==> src/rtl/rf_pkg.sv <==
// Shared types and sizing helpers for the single-port register file and its interface.
package rf_pkg;

    typedef enum logic [2:0] {
        CLR  = 3'd0,
        IDLE = 3'd1,
        RD1  = 3'd2,
        RD2  = 3'd3,
        DONE = 3'd4
    } rf_state_t;

    localparam logic [31:0] RF_ZERO = 32'h0000_0000;

    function automatic int RF_DEPTH(input bit embedded);
        return embedded ? 16 : 32;
    endfunction

    function automatic int RF_AW(input bit embedded);
        return embedded ? 4 : 5;
    endfunction

endpackage

==> src/rtl/rf_drsw_intf.sv <==
// Operand-fetch bundle between the decode sequencer (to_rf) and the register file (from_rf).
interface rf_drsw_intf #(
    parameter bit embedded = 1'b1
);
    import rf_pkg::*;

    localparam int AW = RF_AW(embedded);

    logic [AW-1:0] RdAddr;
    logic [AW-1:0] Rs1Addr;
    logic [AW-1:0] Rs2Addr;
    logic [31:0]   RdData;
    logic [31:0]   Rs1Data;
    logic [31:0]   Rs2Data;

    modport from_rf (
        input  RdAddr, Rs1Addr, Rs2Addr, RdData,
        output Rs1Data, Rs2Data
    );

    modport to_rf (
        output RdAddr, Rs1Addr, Rs2Addr, RdData,
        input  Rs1Data, Rs2Data
    );

endinterface

==> src/rtl/rf_sp_ram.sv <==
// Single-port RAM: synchronous write, registered 1-cycle read, no reset.
// Kept behavioural so it can be swapped one-for-one with a vendor macro.
module rf_sp_ram #(
    parameter int DEPTH = 16,
    parameter int WIDTH = 32,
    parameter int AW    = $clog2(DEPTH)
) (
    input  logic             clk,
    input  logic             we,
    input  logic [AW-1:0]    addr,
    input  logic [WIDTH-1:0] wdata,
    output logic [WIDTH-1:0] rdata
);

    logic [WIDTH-1:0] mem_r [DEPTH];

    // Array write and registered read share the one address.
    always_ff @(posedge clk) begin
        if (we) begin
            mem_r[addr] <= wdata;
        end
        rdata <= mem_r[addr];
    end

endmodule

==> src/rtl/rf_sp_sweep_regfile.sv <==
// Register file on one single-port RAM; two operand reads serialised by a small FSM.
// Optional RF_CLEAR_ON_RESET_EN: zero-sweep of x1..xN-1 after reset release.
module rf_sp_sweep_regfile
    import rf_pkg::*;
#(
    parameter bit EMBEDDED = 1'b1
) (
    input  logic         clk,
    input  logic         rst_n,
    rf_drsw_intf.from_rf rf,
    input  logic         rd_we,
    input  logic         rs_req,
    output logic         rf_ready,
    output logic         rs_valid
);

    localparam int DEPTH = RF_DEPTH(EMBEDDED);
    localparam int AW    = RF_AW(EMBEDDED);
    localparam logic [AW-1:0] ADDR_ZERO = {AW{1'b0}};

`ifdef RF_CLEAR_ON_RESET_EN
    localparam rf_state_t     RESET_STATE = CLR;
    localparam logic [AW-1:0] ADDR_ONE    = {{(AW-1){1'b0}}, 1'b1};
    localparam logic [AW-1:0] ADDR_LAST   = AW'(DEPTH - 1);
    logic [AW-1:0] clr_cnt_r;
`else
    localparam rf_state_t RESET_STATE = IDLE;
`endif

    rf_state_t     state_r, state_s;
    logic          ready_r, ready_s;
    logic          valid_r;
    logic [AW-1:0] rs1_addr_r, rs2_addr_r;
    logic [31:0]   hold_r;
    logic [31:0]   rs1_data_r, rs2_data_r;
    logic          ram_we_s;
    logic [AW-1:0] ram_addr_s;
    logic [31:0]   ram_wdata_s;
    logic [31:0]   ram_rdata_s;
    logic          accept_req_s;

    assign accept_req_s = (state_r == IDLE) && ready_r && rs_req;

    // Next state and RAM port arbitration between sweep, writes and operand reads.
    always_comb begin
        state_s     = state_r;
        ram_we_s    = 1'b0;
        ram_addr_s  = rf.RdAddr;
        ram_wdata_s = rf.RdData;
        case (state_r)
            CLR: begin
`ifdef RF_CLEAR_ON_RESET_EN
                ram_we_s    = 1'b1;
                ram_addr_s  = clr_cnt_r;
                ram_wdata_s = RF_ZERO;
                if (clr_cnt_r == ADDR_LAST) begin
                    state_s = IDLE;
                end else begin
                    state_s = CLR;
                end
`else
                state_s = IDLE;
`endif
            end
            IDLE: begin
                if (ready_r) begin
                    // x0 is hard-wired; the write lands before a same-cycle request reads it.
                    ram_we_s = rd_we && (rf.RdAddr != ADDR_ZERO);
                    if (rs_req) begin
                        state_s = RD1;
                    end else begin
                        state_s = IDLE;
                    end
                end else begin
                    state_s = IDLE;
                end
            end
            RD1: begin
                ram_addr_s = rs1_addr_r;
                state_s    = RD2;
            end
            RD2: begin
                ram_addr_s = rs2_addr_r;
                state_s    = DONE;
            end
            DONE: begin
                state_s = IDLE;
            end
            default: begin
                state_s = RESET_STATE;
            end
        endcase
        // Ready stays low for the rs_valid cycle, giving one read per four cycles.
        ready_s = (state_s == IDLE) && (state_r != DONE);
    end

    // FSM state, handshake flags, latched addresses and operand registers.
    always_ff @(posedge clk or negedge rst_n) begin
        if (!rst_n) begin
            state_r    <= RESET_STATE;
            ready_r    <= 1'b0;
            valid_r    <= 1'b0;
            rs1_addr_r <= ADDR_ZERO;
            rs2_addr_r <= ADDR_ZERO;
            hold_r     <= RF_ZERO;
            rs1_data_r <= RF_ZERO;
            rs2_data_r <= RF_ZERO;
        end else begin
            state_r <= state_s;
            ready_r <= ready_s;
            valid_r <= (state_r == DONE);
            if (accept_req_s) begin
                rs1_addr_r <= rf.Rs1Addr;
                rs2_addr_r <= rf.Rs2Addr;
            end
            if (state_r == RD2) begin
                hold_r <= (rs1_addr_r == ADDR_ZERO) ? RF_ZERO : ram_rdata_s;
            end
            if (state_r == DONE) begin
                rs1_data_r <= hold_r;
                rs2_data_r <= (rs2_addr_r == ADDR_ZERO) ? RF_ZERO : ram_rdata_s;
            end
        end
    end

`ifdef RF_CLEAR_ON_RESET_EN
    // Sweep address counter; restarts from x1 on every reset.
    always_ff @(posedge clk or negedge rst_n) begin
        if (!rst_n) begin
            clr_cnt_r <= ADDR_ONE;
        end else if (state_r == CLR) begin
            clr_cnt_r <= clr_cnt_r + ADDR_ONE;
        end else begin
            clr_cnt_r <= clr_cnt_r;
        end
    end
`endif

    rf_sp_ram #(
        .DEPTH (DEPTH),
        .WIDTH (32),
        .AW    (AW)
    ) u_ram (
        .clk   (clk),
        .we    (ram_we_s),
        .addr  (ram_addr_s),
        .wdata (ram_wdata_s),
        .rdata (ram_rdata_s)
    );

    assign rf.Rs1Data = rs1_data_r;
    assign rf.Rs2Data = rs2_data_r;
    assign rf_ready   = ready_r;
    assign rs_valid   = valid_r;

endmodule

==> src/flat_wrapper.sv <==
// flat-port wrapper written by rule: the top's interface ports become plain ports
module rf_sp_sweep_regfile_flat import rf_pkg::*;
#(
    parameter bit EMBEDDED = 1'b1
)
  (clk, rst_n, rd_we, rs_req, rf_ready, rs_valid, rf_RdAddr, rf_Rs1Addr, rf_Rs2Addr, rf_RdData, rf_Rs1Data, rf_Rs2Data);
  rf_drsw_intf #(.embedded(EMBEDDED)) rf_i ();
  input  logic clk;
  input  logic rst_n;
  input  logic rd_we;
  input  logic rs_req;
  output logic rf_ready;
  output logic rs_valid;
  input wire logic [$bits(rf_i.RdAddr)-1:0] rf_RdAddr;
  input wire logic [$bits(rf_i.Rs1Addr)-1:0] rf_Rs1Addr;
  input wire logic [$bits(rf_i.Rs2Addr)-1:0] rf_Rs2Addr;
  input wire logic [$bits(rf_i.RdData)-1:0] rf_RdData;
  output wire logic [$bits(rf_i.Rs1Data)-1:0] rf_Rs1Data;
  output wire logic [$bits(rf_i.Rs2Data)-1:0] rf_Rs2Data;
  assign rf_i.RdAddr = rf_RdAddr;
  assign rf_i.Rs1Addr = rf_Rs1Addr;
  assign rf_i.Rs2Addr = rf_Rs2Addr;
  assign rf_i.RdData = rf_RdData;
  assign rf_Rs1Data = rf_i.Rs1Data;
  assign rf_Rs2Data = rf_i.Rs2Data;
  rf_sp_sweep_regfile #(.EMBEDDED(EMBEDDED)) u_core (.clk(clk), .rst_n(rst_n), .rf(rf_i), .rd_we(rd_we), .rs_req(rs_req), .rf_ready(rf_ready), .rs_valid(rs_valid));
endmodule
==> config.mk <==
export PLATFORM = asap7
export DESIGN_NAME = rf_sp_sweep_regfile_flat
export DESIGN_NICKNAME = d
export VERILOG_FILES = /design/src/rtl/rf_pkg.sv /design/src/rtl/rf_drsw_intf.sv /design/src/rtl/rf_sp_ram.sv /design/src/rtl/rf_sp_sweep_regfile.sv /design/src/flat_wrapper.sv
export SDC_FILE = /design/constraint.sdc
export NUM_CORES = 1
export LEC_CHECK = 0
export BUFFER_PORTS_ARGS = -buffer_cell BUFx3_ASAP7_75t_R
export CORE_ASPECT_RATIO = 1.4
export CORE_UTILIZATION = 65
export CORNER = TC
export DETAILED_ROUTE_END_ITERATION = 7
export PLACE_DENSITY = 0.83
export SYNTH_ARGS = -nofsm -noshare
export SYNTH_HDL_FRONTEND = slang
export SYNTH_SLANG_ARGS = --single-unit
export TNS_END_PERCENT = 30
==> constraint.sdc <==
# times in ps, capacitances in fF
create_clock -name clk -period 540 [get_ports clk]
set_input_delay 0 -clock clk [delete_from_list [all_inputs] [get_ports clk]]
set_output_delay 0 -clock clk [all_outputs]
set_load 1 [all_outputs]
# Word level (Yosys, flattened, before mapping)
# Memory sizes are Yosys's and may differ from the RTL's. A register that Yosys moved wholly into a read port is not among the register bits.
# Cells that the tools add are included.
[word_totals]
register_bits = 109
latch_bits = 0
ramBits = 512
mem_bits_ro = 0
inputBits = 48
output_inout_bits = 66
word_cells = 32
mem_count = 1
[mem_list]
columns = ["name", "words", "word_bits", "rd", "rd_ports_with_merged_regs", "write_ports", "line", "source"]
rows = [
  ["u_core.u_ram.mem_r", 16, 32, 1, 1, 1, "rf_sp_ram.sv:15", "logic [WIDTH-1:0] mem_r [DEPTH];"],
]
[classes]
n_addsub = 0
n_mul = 0
div_mod_pow = 0
n_lt_le_gt_ge = 0
n_eq_ne = 6
shifts = 0
muxes = 10
n_bitwise = 0
reduce_logical = 7
[op_table]
columns = ["op", "n"]
rows = [
  ["two-way mux 32 bit", 2],
  ["case mux 3 bit (3 select lines)", 1],
  ["zero test 4 bit", 2],
  ["case mux 4 bit (2 select lines)", 1],
  ["equality test 3 x 1 -> 1 bit, second input constant", 2],
  ["equality test 3 x 2 -> 1 bit, second input constant", 2],
  ["logical AND 1 bit", 4],
  ["two-way mux 1 bit", 4],
  ["two-way mux 2 bit", 2],
  ["nonzero test 4 bit", 1],
  ["equality test 3 bit, second input constant", 1],
  ["!= test 3 bit, second input constant", 1],
]

# Logic depth before layout (Yosys ltp)
# Gate-level depths: netlist (run 1).
[depth]
word_depth = 6
depth_mapped = 10
ltp_nobuf = 6

# Cells and area by module
# A second synthesis (run 1) with hierarchy kept.
[unflattened]
hier_cells = 3154
area_unflattened_um2 = 424.088
[modules_own_cells]
columns = ["module", "instances", "cells_per_inst", "area_per_inst_um2", "seq_area_each_um2"]
rows = [
  ["rf_sp_ram", 1, 2740, 355.839, 158.630],
  ["rf_sp_sweep_regfile", 1, 414, 68.249, 41.320],
]

# Worst setup path after synthesis (run 1)
# OpenSTA, ideal clock, no wires.
[synth_timing]
path_type = "reg-to-reg"
start = "reg u_core.state_r[0]"
end = "mem u_core.u_ram.mem_r[5][10]"
setup_ps = 18.0
t_arrival_ps = 318.8
setup_slack_ps = 203.2
stages_incl_launch_ff = 10
n_path_buf = 3
synth_period_minus_slack_ps = 336.8
cell_sequence = "DFFASRHQNx1 INVx3 AND3x1 NAND2x2 BUFx3 OR5x1 BUFx6f BUFx12f NAND2x1 OA21x2"
[synth_via]
elab_chain_len = 4
[synth_lines]
columns = ["item", "line", "source"]
rows = [
  ["start: declaration", "rf_sp_sweep_regfile.sv:30", "rf_state_t state_r, state_s;"],
  ["start signal: assignment", "rf_sp_sweep_regfile.sv:109", "state_r <= state_s;"],
  ["equality test 3 x 1 -> 1 bit", "rf_sp_sweep_regfile.sv:50", "case (state_r)"],
  ["two-way mux 1 bit", "rf_sp_sweep_regfile.sv:50", ""],
  ["two-way mux 1 bit", "rf_sp_ram.sv:19", "if (we) begin"],
  ["two-way mux 1 bit (not written as such)", "rf_sp_ram.sv:20", "mem_r[addr] <= wdata;"],
  ["end: declaration", "rf_sp_ram.sv:15", ""],
]
# Several ways; a longest one is shown, not always the timed one.

# Worst setup path after layout (run 1)
[layout_timing]
start = "reg u_core.state_r[1]"
end = "mem u_core.u_ram.mem_r[13][24]"
# The elaborated chain is that of the path after synthesis.

==> results of run 1 <==
## routing by layer
metal / share of wire / GRT usage
M2: 0.35 / 0.319
M3: 0.53 / 0.303
M4: 0.11 / 0.0247
M5: 0.017 / 0.0178
M6: 0 / 0
M7: 0 / 0
## worst max-delay path, stage by stage (launching register included)
cell and delay [ps]:
DFFASRHQNx1 91, INVx4 22, AND2x4 32, AOI21x1 21, BUFx3 59, OR5x1 68
BUFx6f 38, NAND2x1 31, OA21x2 26, BUFx2 18
## sequential cells by signal, summed over array words and instances (netlist names)
| signal | flops |
|---|---|
| u_core.rs_valid | 1 |
| u_core.rf.Rs1Data | 32 |
| u_core.hold_r | 32 |
| u_core.rf.Rs2Data | 32 |
| u_core.u_ram.rdata | 32 |
| u_core.rf_ready | 1 |
| u_core.u_ram.mem_r | 480 |
| u_core.state_r | 3 |
| u_core.rs1_addr_r | 4 |
| u_core.rs2_addr_r | 4 |
## per-stage QoR
| stage | utilization | instance area, µm² | power (mW) | cells |
|---|---|---|---|---|
| 6_report | 0.706 | 440 | 6.44 | 3283 |
| 5_1_grt | 0.706 | 440 | 6.61 | 3283 |
| 2_1_floorplan | - | 414 | 5.07 | 2884 |
| 4_1_cts | 0.706 | 440 | 6.42 | 3283 |
| 3_5_place_dp | 0.658 | 410 | 5.44 | 3001 |
| 3_3_place_gp | 0.658 | 410 | 5.40 | 3001 |
## worst max path at each step
stage                      start                         end  cells past startpoint
6_report       u_core.state_r[1]  u_core.u_ram.mem_r[13][24]                      9
5_1_grt        u_core.state_r[1]  u_core.u_ram.mem_r[13][24]                      9
4_1_cts        u_core.state_r[0]  u_core.u_ram.mem_r[13][24]                      9
3_5_place_dp   u_core.state_r[1]   u_core.u_ram.mem_r[3][23]                      8
3_3_place_gp   u_core.state_r[1]   u_core.u_ram.mem_r[3][23]                      8
2_1_floorplan  u_core.state_r[0]   u_core.u_ram.mem_r[5][10]                      9
## cells by family (layout without fill, tap and decap cells)
family / count (synthesis) / after routing / share of synthesized area
AO/OA/AOI/OAI: 955 / 955 / 0.274
buffers and inverters: 352 / 533 / 0.0766
flip-flops: 621 / 621 / 0.466
other: 1 / 109 / 0.000107
AND/OR/NAND/NOR: 847 / 847 / 0.184
## Yosys cell counts (30+ instances only)
| library cell | number |
|---|---|
| OA21x2 | 525 |
| AND2x2 | 224 |
| INVx1 | 67 |
| OR3x1 | 34 |
| NAND2x1 | 527 |
| AO221x1 | 224 |
| OAI22x1 | 64 |
| OR4x1 | 33 |
| DFFHQNx1 | 512 |
| BUFx12f | 30 |
| BUFx2 | 184 |
| BUFx3 | 49 |
| DFFASRHQNx1 | 109 |
| AOI21x1 | 132 |
## area by class of cell
cell class	instances	area (µm²)
inverter	70	3.18
tie	109	4.77
fill	2935	183
timing repair buffer	407	34.2
sequential	621	191
clock inverter	9	0.933
tap	218	6.36
multi-input combinational	1802	187
clock buffer	47	12.3
## power groups by stage
stage / clock, mW / sequential, mW / combinational (mW)
floorplan: 0 / 2.78 / 2.29
global placement: 0 / 2.82 / 2.57
detailed placement: 0 / 2.84 / 2.60
CTS: 0.949 / 2.79 / 2.68
global route: 0.984 / 2.81 / 2.82
finish: 0.948 / 2.79 / 2.70
==> flow_summary.yaml, run 1 <==
placed_design:
  post-place-ws_ps: 108
  hpwl_mm: 5.10
  gp_congestion: 0.565
  portBuffers: 113
pwr:
  pwr-share-clk: 0.147
  vdd_ir_drop_max_uv: 8590
  sw_frac_of_total: 0.333
  power.leakage_nw: 371
  combPwrFrac: 0.420
  internal_power_mw: 4.30
  switchingPower_mw: 2.14
  p_seq_frac: 0.433
  power_density_nw_per_um2: 14600
yosys:
  synth_ff_type: "DFFHQNx1"
  netlist_area_um2: 409
  synth_area_leaders: "DFFHQNx1, OA21x2, NAND2x1, DFFASRHQNx1, AO221x1"
  syn_avg_cell_area_um2: 0.147
  synthArstFlopShare: 0.176
  yosysWarnings: 2
  synth_top_area_cell: "DFFHQNx1"
  synth_cell_types: 30
  ys_ff_latch: 621
  ys_seq_area_frac: 0.466
  yosys.area.top_type_share: 0.365
  synthCells: 2776
route:
  wl_m2_mm: 2.97
  wl_per_cell_um: 2.61
  vias_per_cell: 8.23
  drc: 0
  wl_mm: 8.58
  vias: 27020
  route.m3.wl_mm: 4.51
  wl_m4_um: 945
  antenna_left: 0
  drtIter0Drc: 816
  drtPass1Iterations: 5
worst_hold_path:
  min_from: "rf_RdData[0]"
  hp-class: "in2reg"
  hold_path_end: "u_core.u_ram.mem_r[3][0]"
  worstHoldPathCells: 6
timing:
  slew_headroom: 0.243
  hold_viol: 0
  holdWs_ps: 7.23
  timing.fmax_mhz: 2150
  skew_ps: 13.9
  tightest_slew_ps: 242
  rsz0062_at_grt: "false"
  fin_crit_sh: 0.861
  setup_viol: 0
  min_period_ps: 465
  slew_violations: 0
  layout_setup_ws_ps: 74.9
  finalSetupTns_ps: 0
floorplanning:
  die_y_um: 31.7
  placementRows: 109
  dieArea_um2: 735
  initial_core_util: 0.657
  core-area_um2: 623
  ios: 114
  fp.dieW_um: 23.2
grt:
  grt_pass1_vias: 24552
  grt_usage: 0.137
  grt_pass1_wl_mm: 13.2
  grt_start_max_net_pins: 102
  overflow: 0
critical_path:
  arrival_ps: 549
  cp.required_ps: 624
  r2r-start: "u_core.state_r[1]"
  crit_path_end_kind: "flip-flop"
  r2r_setup_slack_ps: 75
  r2r_cells: 9
  crit_fanout: 54
  critPathKind: "reg2reg"
  r2r-end: "u_core.u_ram.mem_r[13][24]"
  critPathLaunchType: "flip-flop"
cells_and_area:
  nets: 3089
  layout_common_cells: "NAND2x1, OA21x2, DFFHQNx1, BUFx2"
  drive_gt1_frac: 0.400
  layout_commonest_cell: "NAND2x1"
  area_growth_pct: 7.43
  antenna_cells: 0
clocking:
  cts_htree_levels: 1
  cts_max_path_buffers: 3
  clkSlewWorstSetupHoldPaths_ps: 20
  numCtsBuffers: 30
  cts-root-buf: "BUFx8"
  clock_latency_ps: 105
  cts_setup_buffers: 0
  cts_hold_buf: 226
  clock_sinks: 621
  tritoncts: "done"
run:
  maxCapViolations: 0
outcome:
  status: "finished, final reports clean"
Note: power is estimated with default switching activity, not from simulation.
==> inputs of run 2 (changes only) <==
clock period = 570 ps   (was 540 ps; I/O delays follow)
==> run 2 against run 1 <==
Against the previous run: the flow now finishes with violations (hold timing, slew limit); core utilization decreased by 0.11 points; register-to-register slack worse by 22 ps; design area fell by 0.15%; global-route usage grew 0.11 points; non-clock buffer count shrank 16; clock power is essentially flat; highest routed layer unchanged.
==> flow_summary.yaml, run 2 (synthesis results as in run 1) <==
critical_path:
  path_cells: "INVx4 -> AND2x4 -> NAND2x1 -> BUFx10 -> AO221x1 -> AOI21x1 -> OR4x1"
  crit_fanout: 155
  cp_slowest_cell: "AO221x1"
  crit_path_end_kind: "flip-flop"
  cp.required_ps: 653
  cp_num_buf_inv: 2
  critPathKind: "reg2reg"
  arrival_ps: 600
  cpPeakStageDelay_ps: 93
  critPathLaunchType: "flip-flop"
  critPathTopFamily: "compound AO/OA/AOI/OAI gates"
clocking:
  cts-root-buf: "BUFx8"
  numCtsBuffers: 30
  cts_max_path_buffers: 3
  cts_setup_buffers: 0
  clock_sinks: 621
  cts_htree_levels: 1
  clock_latency_ps: 106
  clkSlewWorstSetupHoldPaths_ps: 21
  tritoncts: "done"
pwr:
  vdd_ir_drop_max_uv: 6740
  internal_power_mw: 4.10
  pwr-share-clk: 0.154
  sw_frac_of_total: 0.331
  combPwrFrac: 0.415
  power.leakage_nw: 370
  p_seq_frac: 0.431
  switchingPower_mw: 2.03
  power_density_nw_per_um2: 14000
floorplanning:
  fp.dieW_um: 23.2
  ios: 114
  die_y_um: 31.7
  initial_core_util: 0.657
  dieArea_um2: 735
  placementRows: 109
  core-area_um2: 623
grt:
  overflow: 0
  grt_pass1_vias: 24725
  grt_start_max_net_pins: 156
  grt_pass1_wl_mm: 13.4
  grt_usage: 0.139
route:
  drtPass1Iterations: 5
  drtIter0Drc: 814
  vias: 26970
  wl_mm: 8.59
  wl_m4_um: 986
  antenna_left: 0
  vias_per_cell: 8.26
  wl_per_cell_um: 2.63
  drc: 0
  route.m3.wl_mm: 4.53
  wl_m2_mm: 2.90
timing:
  finalSetupTns_ps: 0
  slew_headroom: -0.573
  skew_ps: 10.9
  min_period_ps: 517
  slew_violations: 125
  fin_crit_sh: 0.907
  timing.fmax_mhz: 1930
  tightest_slew_ps: 503
  setup_viol: 0
  holdWs_ps: -1.38
  rsz0062_at_grt: "false"
  hold_viol: 2
placed_design:
  hpwl_mm: 5.09
  portBuffers: 113
  gp_congestion: 0.563
cells_and_area:
  largest_reg_flops: 480
  drive_gt1_frac: 0.397
  antenna_cells: 0
  layout_commonest_cell: "NAND2x1"
  area_growth_pct: 7.27
  layout_common_cells: "NAND2x1, OA21x2, DFFHQNx1, AO221x1, AND2x2"
  regMostFlops: "u_core.u_ram.mem_r"
  nets: 3073
worst_hold_path:
  hp-class: "in2async"
run:
  maxCapViolations: 0
outcome:
  violations: "hold timing, slew limit"
  status: "finished, violations left"
[run 2: cell types whose count changed in the layout (fill, tap and decap cells not counted), moves of 3 or more]
| cell | before | now |
|---|---|---|
| BUFx2 | 226 | 223 |
| INVx3 | 8 | 4 |
| BUFx8 | 7 | 4 |
| BUFx6f | 23 | 20 |
| BUFx24 | 1 | 4 |
| BUFx3 | 155 | 147 |
[run 2: area by class of cell]
type	count	area, µm²
clock buffers	50	13.5
tie cells	109	4.77
inverters	70	3.18
well taps	218	6.36
flip-flops and latches	621	191
clock inverters	6	0.714
fillers	2964	184
multi-input cells	1802	187
repair buffers	391	32.6
[run 2: metrics by stage]
| stage | cell area, µm² | worst slack, ps | utilization | cells | total power, mW |
|---|---|---|---|---|---|
| 6_report | 439 | 52.8 | 0.705 | 3267 | 6.13 |
| 5_1_grt | 439 | 70.1 | 0.705 | 3267 | 6.30 |
| 4_1_cts | 439 | 96.3 | 0.705 | 3267 | 6.12 |
| 3_5_place_dp | 409 | 120 | 0.656 | 2990 | 5.14 |
| 3_3_place_gp | 409 | 126 | 0.656 | 2990 | 5.11 |
| 2_1_floorplan | 414 | 233 | - | 2884 | 4.80 |
[run 2: worst reg2reg max path, delay by kind of cell (launching register included)]
| family | cells | stage delay (ps) |
|---|---|---|
| AOI/OAI and AO/OA | 2 | 265 |
| DFF | 1 | 92 |
| and+or+nand+nor | 3 | 81 |
| buffers and inverters | 2 | 59 |
[run 2: worst paths after layout]
check	from	endpoint	slack, ps	cells after the start
max in group asynchronous	rst_n	u_core.hold_r[12]	413	8
worst max register to register	u_core.state_r[1]	u_core.u_ram.rdata[14]	53	7
worst min register to register	u_core.u_ram.rdata[16]	u_core.rf.Rs2Data[16]	47	1
worst min-delay path	rst_n	u_core.rf.Rs1Data[19]	-1	7
worst max-delay path	u_core.state_r[1]	u_core.u_ram.rdata[14]	53	7
min in group clk	rf_RdData[5]	u_core.u_ram.mem_r[5][5]	8	6
[run 2: per-layer routing]
layer / global-route usage / up-vias / share of wire
M4: 0.0228 / 170 / 0.11
M6: 0 / 0 / 0
M7: 0 / - / 0
M2: 0.319 / 14914 / 0.34
M5: 0.0190 / 0 / 0.020
M3: 0.309 / 1878 / 0.53
M1: - / 10008 / -
[run 2: power groups by stage]
stage | sequential [mW] | combinational, mW | clock [mW]
4_1_cts | 2.64 | 2.53 | 0.946
2_1_floorplan | 2.63 | 2.17 | 0
3_3_place_gp | 2.68 | 2.43 | 0
6_report | 2.64 | 2.55 | 0.945
5_1_grt | 2.67 | 2.65 | 0.980
3_5_place_dp | 2.69 | 2.46 | 0
[run 2: repair_timing]
action / 4_1_cts / 5_1_grt
hold buffers: 221 / 0
setup endpoints to repair: 0 / 0
hold endpoints to repair: 579 / 0
gates resized for setup: 0 / 0
==> inputs of run 3 (changes only) <==
CORE_ASPECT_RATIO = unset   (was 1.4)
==> run 3 against run 2 <==
Against the previous run: the run now ends clean; die area shrank 0.19%; routed wire length decreased by 2.0%; combinational power about the same; flip-flop and latch count stayed put; clock power fell by 3.6%; global-route usage down 0.26 points; count of clock-buffer cells in the layout fell by 1; worst setup slack improved by 44 ps; total power fell by 0.56%; register-to-register slack better by 44 ps; non-clock buffer count fell by 35; final cell count decreased by 2.0%; critical endpoint is now u_core.u_ram.rdata[29]; largest cell class unchanged; largest power group unchanged; highest routed layer unchanged.
==> flow_summary.yaml, run 3 (synthesis results as in run 1) <==
outcome:
  status: "finished, final reports clean"
cells_and_area:
  layout_common_cells: "NAND2x1, OA21x2, DFFHQNx1, AO221x1, AND2x2"
  fillCellCount: 2912
  layout_commonest_cell: "NAND2x1"
  antenna_cells: 0
  final_cells: 3203
  drive_gt1_frac: 0.391
  area_growth_pct: 6.21
  nets: 3042
  regMostFlops: "u_core.u_ram.mem_r"
  largest_reg_flops: 480
clocking:
  cts_setup_buffers: 0
  cts_resized: 0
  cts-root-buf: "BUFx8"
  clock_latency_ps: 96
  cts_max_path_buffers: 3
  tritoncts: "done"
  numCtsBuffers: 34
  clkSlewWorstSetupHoldPaths_ps: 23
  cts_htree_levels: 2
  clock_sinks: 621
critical_path:
  critPathLaunchType: "flip-flop"
  crit_path_end_kind: "flip-flop"
  crit_fanout: 132
  critPathKind: "reg2reg"
  cp.required_ps: 646
  arrival_ps: 549
route:
  drtIter0Drc: 914
  wl_mm: 8.42
  vias_per_cell: 8.41
  vias: 26936
  antenna_left: 0
  drtPass1Iterations: 6
  drc: 0
  wl_per_cell_um: 2.63
pwr:
  combPwrFrac: 0.418
  internal_power_mw: 4.06
  sw_frac_of_total: 0.335
  vdd_ir_drop_max_uv: 5100
  p_seq_frac: 0.433
  power_density_nw_per_um2: 14000
  switchingPower_mw: 2.04
  power.leakage_nw: 365
  pwr-share-clk: 0.149
floorplanning:
  ios: 114
  fp.dieW_um: 27.1
  core-area_um2: 622
  die_y_um: 27.1
  initial_core_util: 0.657
  dieArea_um2: 734
  placementRows: 92
timing:
  timing.fmax_mhz: 2110
  rsz0062_at_grt: "false"
  tightest_slew_ps: 282
  slew_violations: 0
  hold_viol: 0
  fin_crit_sh: 0.830
  slew_headroom: 0.119
  skew_ps: 12.8
  finalSetupTns_ps: 0
  min_period_ps: 473
  setup_viol: 0
grt:
  grt_pass1_wl_mm: 13.1
  grt_usage: 0.136
  overflow: 0
  top_usage_layer: "M2"
  m4_usage: 0.0342
  grt.m3_usage: 0.274
  grt_pass1_vias: 24097
  grt_start_max_net_pins: 178
  global_route.usage.m2: 0.339
placed_design:
  hpwl_mm: 4.84
  dpl.cell_count: 2949
  gp_congestion: 0.583
  portBuffers: 113
run:
  maxCapViolations: 0
worst_hold_path:
  hp-class: "in2reg"
## run 3: what timing repair did
item | in CTS | in global routing
endpoints found under the hold margin | 538 | 0
hold buffers | 193 | 0
setup endpoints to repair | 0 | 0
## run 3: cell type report
type / count / area (µm²) / area share
clock buffers: 49 / 12.4 / 0.0284
clock inverters: 12 / 1.44 / 0.00332
inverters: 70 / 3.18 / 0.00731
multi-input cells: 1802 / 187 / 0.431
flip-flops and latches: 621 / 191 / 0.439
well taps: 184 / 5.37 / 0.0123
tie cells: 109 / 4.77 / 0.0110
repair buffers: 356 / 29.7 / 0.0683
## run 3: worst paths after layout
kind                                       startpoint                        end  slack [ps]  depth (start not counted)
worst min-delay path                     rf_RdData[5]  u_core.u_ram.mem_r[13][5]           4                          5
worst max register to register      u_core.state_r[1]     u_core.u_ram.rdata[29]          97                          7
min in group asynchronous                       rst_n          u_core.hold_r[15]          16                          7
max in group asynchronous                       rst_n          u_core.state_r[0]         434                          6
worst max-delay path                u_core.state_r[1]     u_core.u_ram.rdata[29]          97                          7
worst min register to register  u_core.u_ram.rdata[8]           u_core.hold_r[8]          50                          1
## run 3: critical path, stage by stage (launching register included)
cell and delay [ps]:
DFFASRHQNx1 91, INVx4 22, AND2x4 32, AO21x2 44, BUFx6f 56, AO221x1 65
AOI21x1 12, OR4x1 56
## run 3: power by group through the flow
stage                     Sequential [mW]  Clock, mW  Combinational [mW]
after global routing                 2.67      0.948                2.65
after detailed placement             2.68          0                2.46
final                                2.64      0.911                2.55
after CTS                            2.64      0.911                2.53
after floorplan                      2.63          0                2.17
after global placement               2.67          0                2.43
## run 3: per-layer routing
metal	vias to the layer above	wire length [µm]
M4	120	1120
M7	-	0
M1	9947	-
M6	0	0
M2	14867	3110
M3	2002	4080
M5	0	119
## run 3: through the flow
step	area, µm²	worst slack (ps)	power [mW]	utilization	hold WS [ps]
6_report	435	97.1	6.10	0.698	4.48
5_1_grt	435	99.8	6.27	0.698	2.23
4_1_cts	435	117	6.08	0.698	0.562
3_5_place_dp	407	127	5.14	0.654	25.9
3_3_place_gp	407	135	5.11	0.654	25.8
2_1_floorplan	414	233	4.80	-	-26.7
